<file path="src/rtl/apb_crypto_slave.sv">
// apb_crypto_slave: APB register slave around an iterative rotate/XOR 32-bit cipher engine.
// Define APB_CRYPTO_SLVERR_EN to flag illegal accesses on pslverr (otherwise they complete silently).
module apb_crypto_slave #(
    parameter int ADDR_W = 32,
    parameter int ROUNDS = 8,
    parameter int ROT    = 3
) (
    input  logic              clk,
    input  logic              rst_n,
    input  logic              psel,
    input  logic              penable,
    input  logic              pwrite,
    input  logic [ADDR_W-1:0] paddr,
    input  logic [31:0]       pwdata,
    output logic [31:0]       prdata,
    output logic              pready,
    output logic              pslverr,
    output logic              busy
);

    typedef enum logic [1:0] {IDLE, RUN, DONE} state_t;

    localparam logic [2:0] A_KEY  = 3'd0;
    localparam logic [2:0] A_DIN  = 3'd1;
    localparam logic [2:0] A_DOUT = 3'd2;
    localparam logic [2:0] A_STAT = 3'd3;
    localparam logic [2:0] A_CTRL = 3'd4;

    localparam logic [4:0] ROT_S = 5'(ROT);
    localparam logic [4:0] LAST  = 5'(ROUNDS - 1);

    function automatic logic [31:0] rotl(input logic [31:0] x, input logic [4:0] s);
        logic [63:0] t;
        t = {x, x} << s;
        return t[63:32];
    endfunction

    function automatic logic [31:0] rotr(input logic [31:0] x, input logic [4:0] s);
        logic [63:0] t;
        t = {x, x} >> s;
        return t[31:0];
    endfunction

    state_t      state;
    logic [31:0] key;
    logic        mode;
    logic [31:0] eng_d;
    logic [31:0] eng_k;
    logic        eng_mode;
    logic [4:0]  cnt;
    logic [31:0] data_out;
    logic        done;

    logic [2:0]  addr;
    logic        stall;
    logic        wr_fire;
    logic        rd_fire;
    logic        start;
    logic        status_rd;
    logic [31:0] rd_data;
    logic [31:0] d_next;
    logic [31:0] k_next;
    logic        unused_addr;

    assign addr        = paddr[4:2];
    assign unused_addr = ^{paddr[ADDR_W-1:5], paddr[1:0]};
    assign busy        = (state == RUN);

    // Anything that would disturb or observe the running engine waits for it to finish.
    assign stall = busy & ((pwrite & (addr == A_KEY || addr == A_DIN || addr == A_CTRL)) |
                           (~pwrite & (addr == A_DOUT)));

    assign pready    = ~rst_n & psel & penable & ~stall;
    assign wr_fire   = pready & pwrite;
    assign rd_fire   = pready & ~pwrite;
    assign start     = wr_fire & (addr == A_DIN);
    assign status_rd = rd_fire & (addr == A_STAT);

`ifdef APB_CRYPTO_SLVERR_EN
    logic bad_access;
    assign bad_access = (pwrite & (addr == A_DOUT || addr == A_STAT)) |
                        (~pwrite & (addr == A_DIN)) |
                        (addr >= 3'd5);
    assign pslverr = pready & bad_access;
`else
    assign pslverr = 1'b0;
`endif

    always_comb begin
        rd_data = '0;
        case (addr)
            A_KEY:   rd_data = key;
            A_DOUT:  rd_data = data_out;
            A_STAT:  rd_data = {30'd0, done, busy};
            A_CTRL:  rd_data = {31'd0, mode};
            default: rd_data = '0;
        endcase
    end

    assign prdata = rd_fire ? rd_data : '0;

    // Decrypt walks the key schedule backwards, so it starts from the last encrypt round key.
    always_comb begin
        if (eng_mode) begin
            d_next = rotr(eng_d, ROT_S) ^ eng_k;
            k_next = rotr(eng_k, 5'd1);
        end else begin
            d_next = rotl(eng_d ^ eng_k, ROT_S);
            k_next = rotl(eng_k, 5'd1);
        end
    end

    always_ff @(posedge clk) begin
        if (rst_n) begin
            state    <= IDLE;
            key      <= '0;
            mode     <= 1'b0;
            eng_d    <= '0;
            eng_k    <= '0;
            eng_mode <= 1'b0;
            cnt      <= '0;
            data_out <= '0;
            done     <= 1'b0;
        end else begin
            if (wr_fire && addr == A_KEY)  key  <= pwdata;
            if (wr_fire && addr == A_CTRL) mode <= pwdata[0];
            if (status_rd)                 done <= 1'b0;
            case (state)
                IDLE, DONE: begin
                    if (start) begin
                        state    <= RUN;
                        eng_d    <= pwdata;
                        eng_k    <= mode ? rotl(key, LAST) : key;
                        eng_mode <= mode;
                        cnt      <= '0;
                        done     <= 1'b0;
                    end
                end
                RUN: begin
                    eng_d <= d_next;
                    eng_k <= k_next;
                    cnt   <= cnt + 5'd1;
                    if (cnt == LAST) begin
                        data_out <= d_next;
                        state    <= DONE;
                        done     <= 1'b1;
                    end
                end
                default: state <= IDLE;
            endcase
        end
    end

endmodule

</file>
<file path="config.mk">
export PLATFORM = asap7
export DESIGN_NAME = apb_crypto_slave
export DESIGN_NICKNAME = d
export VERILOG_FILES = /design/src/rtl/apb_crypto_slave.sv
export SDC_FILE = /design/constraint.sdc
export NUM_CORES = 1
export LEC_CHECK = 0
export BUFFER_PORTS_ARGS = -buffer_cell BUFx2_ASAP7_75t_R
export CORE_AREA = 2.5 2.5 23 13
export CORNER = TC
export CTS_BUF_LIST = BUFx8_ASAP7_75t_R
export DETAILED_ROUTE_END_ITERATION = 16
export DIE_AREA = 0 0 25.5 15.5
export MAX_ROUTING_LAYER = M5
export PLACE_DENSITY = 0.86
export SLEW_MARGIN = 10
export SYNTH_ARGS = -nofsm -noshare
export SYNTH_HDL_FRONTEND = slang
export SYNTH_SLANG_ARGS = --single-unit
</file>
<file path="constraint.sdc">
# times in ps, capacitances in fF
create_clock -name clk -period 320 [get_ports clk]
set_input_delay 48 -clock clk [delete_from_list [all_inputs] [get_ports clk]]
set_output_delay 48 -clock clk [all_outputs]
set_load 0.5 [all_outputs]
</file>
==> flow_metrics.py <==
metrics = {
    "logic_synthesis": {
        "async_flop_share": 0,
        "yosysUniqueCellTypes": 31,
        "synthFlopType": "DFFHQNx1",
        "ys_ff_latch": 138,
        "synth_cells": 977,
        "yosys_warnings": 1,
        "syn_area_per_cell_um2": 0.1298,
        "synth_area_um2": 126.8,
        "seq_area_frac_synth": 0.3172,
        "synth_fp_nets": 1046,
    },
    "finish": {
        "layout_common_cells": "AO21x1 (144), DFFHQNx1 (137), OA211x2 (101)",
        "final_common_cell": "AO21x1",
        "nNetsFinal": 1076,
        "n_antenna_cell": 0,
        "final_area_um2": 135.6,
        "drive_gt1_frac": 0.4931,
        "final_core_util": 0.6475,
        "area_delta_synth_final_pct": 6.897,
    },
    "worst_setup_path": {
        "end_kind": "output port",
        "r2r_start": "state[0]",
        "worst_path_largest_cell_delay_ps": 58,
        "startpoint_type": "flop",
        "path_buf_inv": 3,
        "required_ps": 272,
        "path_class": "reg2out",
        "worstSetupStartpoint": "state[0]",
        "arrival_ps": 276,
        "slowest_stage": "DFFHQNx1",
        "cpLargestDelayFamily": "buffers and inverters",
        "worstPathCellList": "INVx2, NAND2x2, OAI21x1, BUFx5, NOR2x1, BUFx2",
        "cp-endpoint": "prdata[22]",
        "reg2reg_depth": 8,
        "rrSetupSlack_ps": -0.06,
        "r2r_end": "eng_k[5]",
        "critPathMaxFanout": 14,
        "cp.depth": 6,
    },
    "global_routing": {
        "grt_max_degree": 99,
        "grt_pass1_wl_um": 4583,
        "grt_use_total": 0.1168,
        "grt_pass1_vias": 8212,
        "grt-ovfl-total": 0,
    },
    "placement": {
        "pre_cts_slack_ps": 18.23,
        "io_buffer_count": 73,
        "gp_congestion": 0.6435,
        "dpl_cell_area_um2": 130.1,
        "dp_hpwl_um": 2024,
    },
    "clock_tree": {
        "hold_buffers": 0,
        "htreeDepth": 4,
        "path_clk_slew_ps": 17,
        "cts_tree": "built",
        "clk_latency_ps": 66,
        "root_buffer": "BUFx8",
        "clock_sinks": 138,
        "cts_max_path_buffers": 2,
        "cts_buffers": 17,
    },
    "sta": {
        "min_period_ps": 324.4,
        "hold_ws_ps": 15.53,
        "fmax_mhz": 3082,
        "worstMarginPinSlew_ps": 293.9,
        "finalHoldViolations": 0,
        "setup_violations": 18,
        "slew_headroom": 0.08151,
        "finalClockSkew_ps": 5.217,
        "rsz0062_at_grt": "yes",
        "slew_viol_final": 0,
        "worst_slack_ps": -4.426,
        "fin_crit_sh": 1.014,
    },
    "status": {
        "outcome": "finished with violations",
        "failed_checks": "negative setup slack",
    },
    "pwr": {
        "p_per_area_mw_per_mm2": 7802,
        "switching_share": 0.2353,
        "intPower_uw": 808.9,
        "p_sw_uw": 248.9,
        "clkPwrFrac": 0.424,
        "power.leakage_uw": 0.1479,
        "seqPwrFrac": 0.496,
        "p_comb_frac": 0.080,
        "irDropWorstVdd_v": 0.003384,
    },
    "floorplan": {
        "ios": 104,
        "dieArea_um2": 395.3,
        "die_w_um": 25.50,
        "fp.dieH_um": 15.50,
        "coreArea_um2": 209.4,
        "initial_core_util": 0.6057,
        "fp-row-count": 38,
    },
    "detailed_routing": {
        "via_count": 9416,
        "drt-initial-drc-count": 372,
        "ant_nets": 0,
        "vias_per_cell": 8.591,
        "wire_per_inst_um": 2.732,
        "routed_wl_um": 2994,
        "dr.pass1.iters": 4,
        "drc": 0,
    },
    "min_path": {
        "min_path_type": "in2reg",
    },
    "job": {
        "maxCapViolations": 0,
    },
}
## stage by stage
step | power, µW | setup TNS, ps | std cells
floorplan | 607.5 | 0 | 977
global placement | 622.8 | 0 | 1058
detailed placement | 623.6 | 0 | 1058
CTS | 1056 | -9.985 | 1095
global route | 1078 | -320.0 | 1096
finish | 1058 | -48.97 | 1096
## worst min path at each step
stage	startpoint	slack [ps]	endpoint	cells after the start
floorplan	rst_n	63	eng_k[0]	2
global placement	done	70	done	2
detailed placement	cnt[2]	70	cnt[2]	2
CTS	pwdata[23]	14	key[23]	2
global route	pwdata[10]	11	key[10]	2
finish	pwdata[5]	16	key[5]	2
## flip-flops by register name, indices dropped and copies added (netlist names)
name      cells
cnt           5
eng_mode      1
state         2
mode          1
eng_d        32
key          32
data_out     32
done          1
eng_k        32
## power by group through the flow
stage | Clock (µW) | Sequential (µW) | Combinational, µW
2_1_floorplan | 0 | 540 | 67.4
3_3_place_gp | 0 | 541 | 81.3
3_5_place_dp | 0 | 542 | 82.1
4_1_cts | 448 | 525 | 83.0
5_1_grt | 466 | 524 | 87.2
6_report | 449 | 525 | 84.3
## final cells by class
class	count	area, µm²
timing repair buffer	106	9.375
clock buffer	23	4.024
multi-input combinational	726	78.28
inverter	17	0.8456
clock inverter	9	0.5540
sequential	138	40.26
fill	1025	73.83
tap	76	2.216
tie	1	0.04374
## worst register-to-register path: cells and delay by family (launching register included)
kind | cells | stage delay [ps]
compound gates | 2 | 113
flops | 1 | 58
simple gates | 1 | 11
buf+inv | 5 | 119
## cell families (layout without fill, tap and decap cells)
group                  Yosys count  after routing  synth area share
AO/OA/AOI/OAI                  405            405            0.3539
AND/OR/NAND/NOR                257            257            0.1818
flip-flops                     138            138            0.3172
buffers and inverters          112            155           0.06575
XOR/XNOR                        64             64           0.08092
other                            1              1         0.0003448
## metal layers
metal	track usage	part of all wire	wire length (µm)	up-vias
M7	-	0	0	-
M3	0.1464	0.42	1244	758
M5	0.02127	0.027	81	0
M6	-	0	0	0
M2	0.2390	0.42	1246	5053
M1	-	-	-	3520
M4	0.03427	0.14	421	85
## synthesized netlist by cell type (all sizes together), types with 28 or more instances
cell type,count,share of area
AND2,82,0.057
OA211,101,0.093
NAND2,78,0.054
AO21,144,0.099
NOR2,32,0.023
XOR2,64,0.081
OA22,28,0.032
AOI211,32,0.044
DFFHQN,138,0.32
OA21,59,0.047
BUF,95,0.060
AOI21,30,0.028
## timing repair
action,CTS,global route
endpoints found under the setup margin,32,47
setup buffers,4,1
gates cloned,1,0
resized for setup,8,12
pin swaps,4,2
Note: power is estimated with default switching activity, not from simulation.
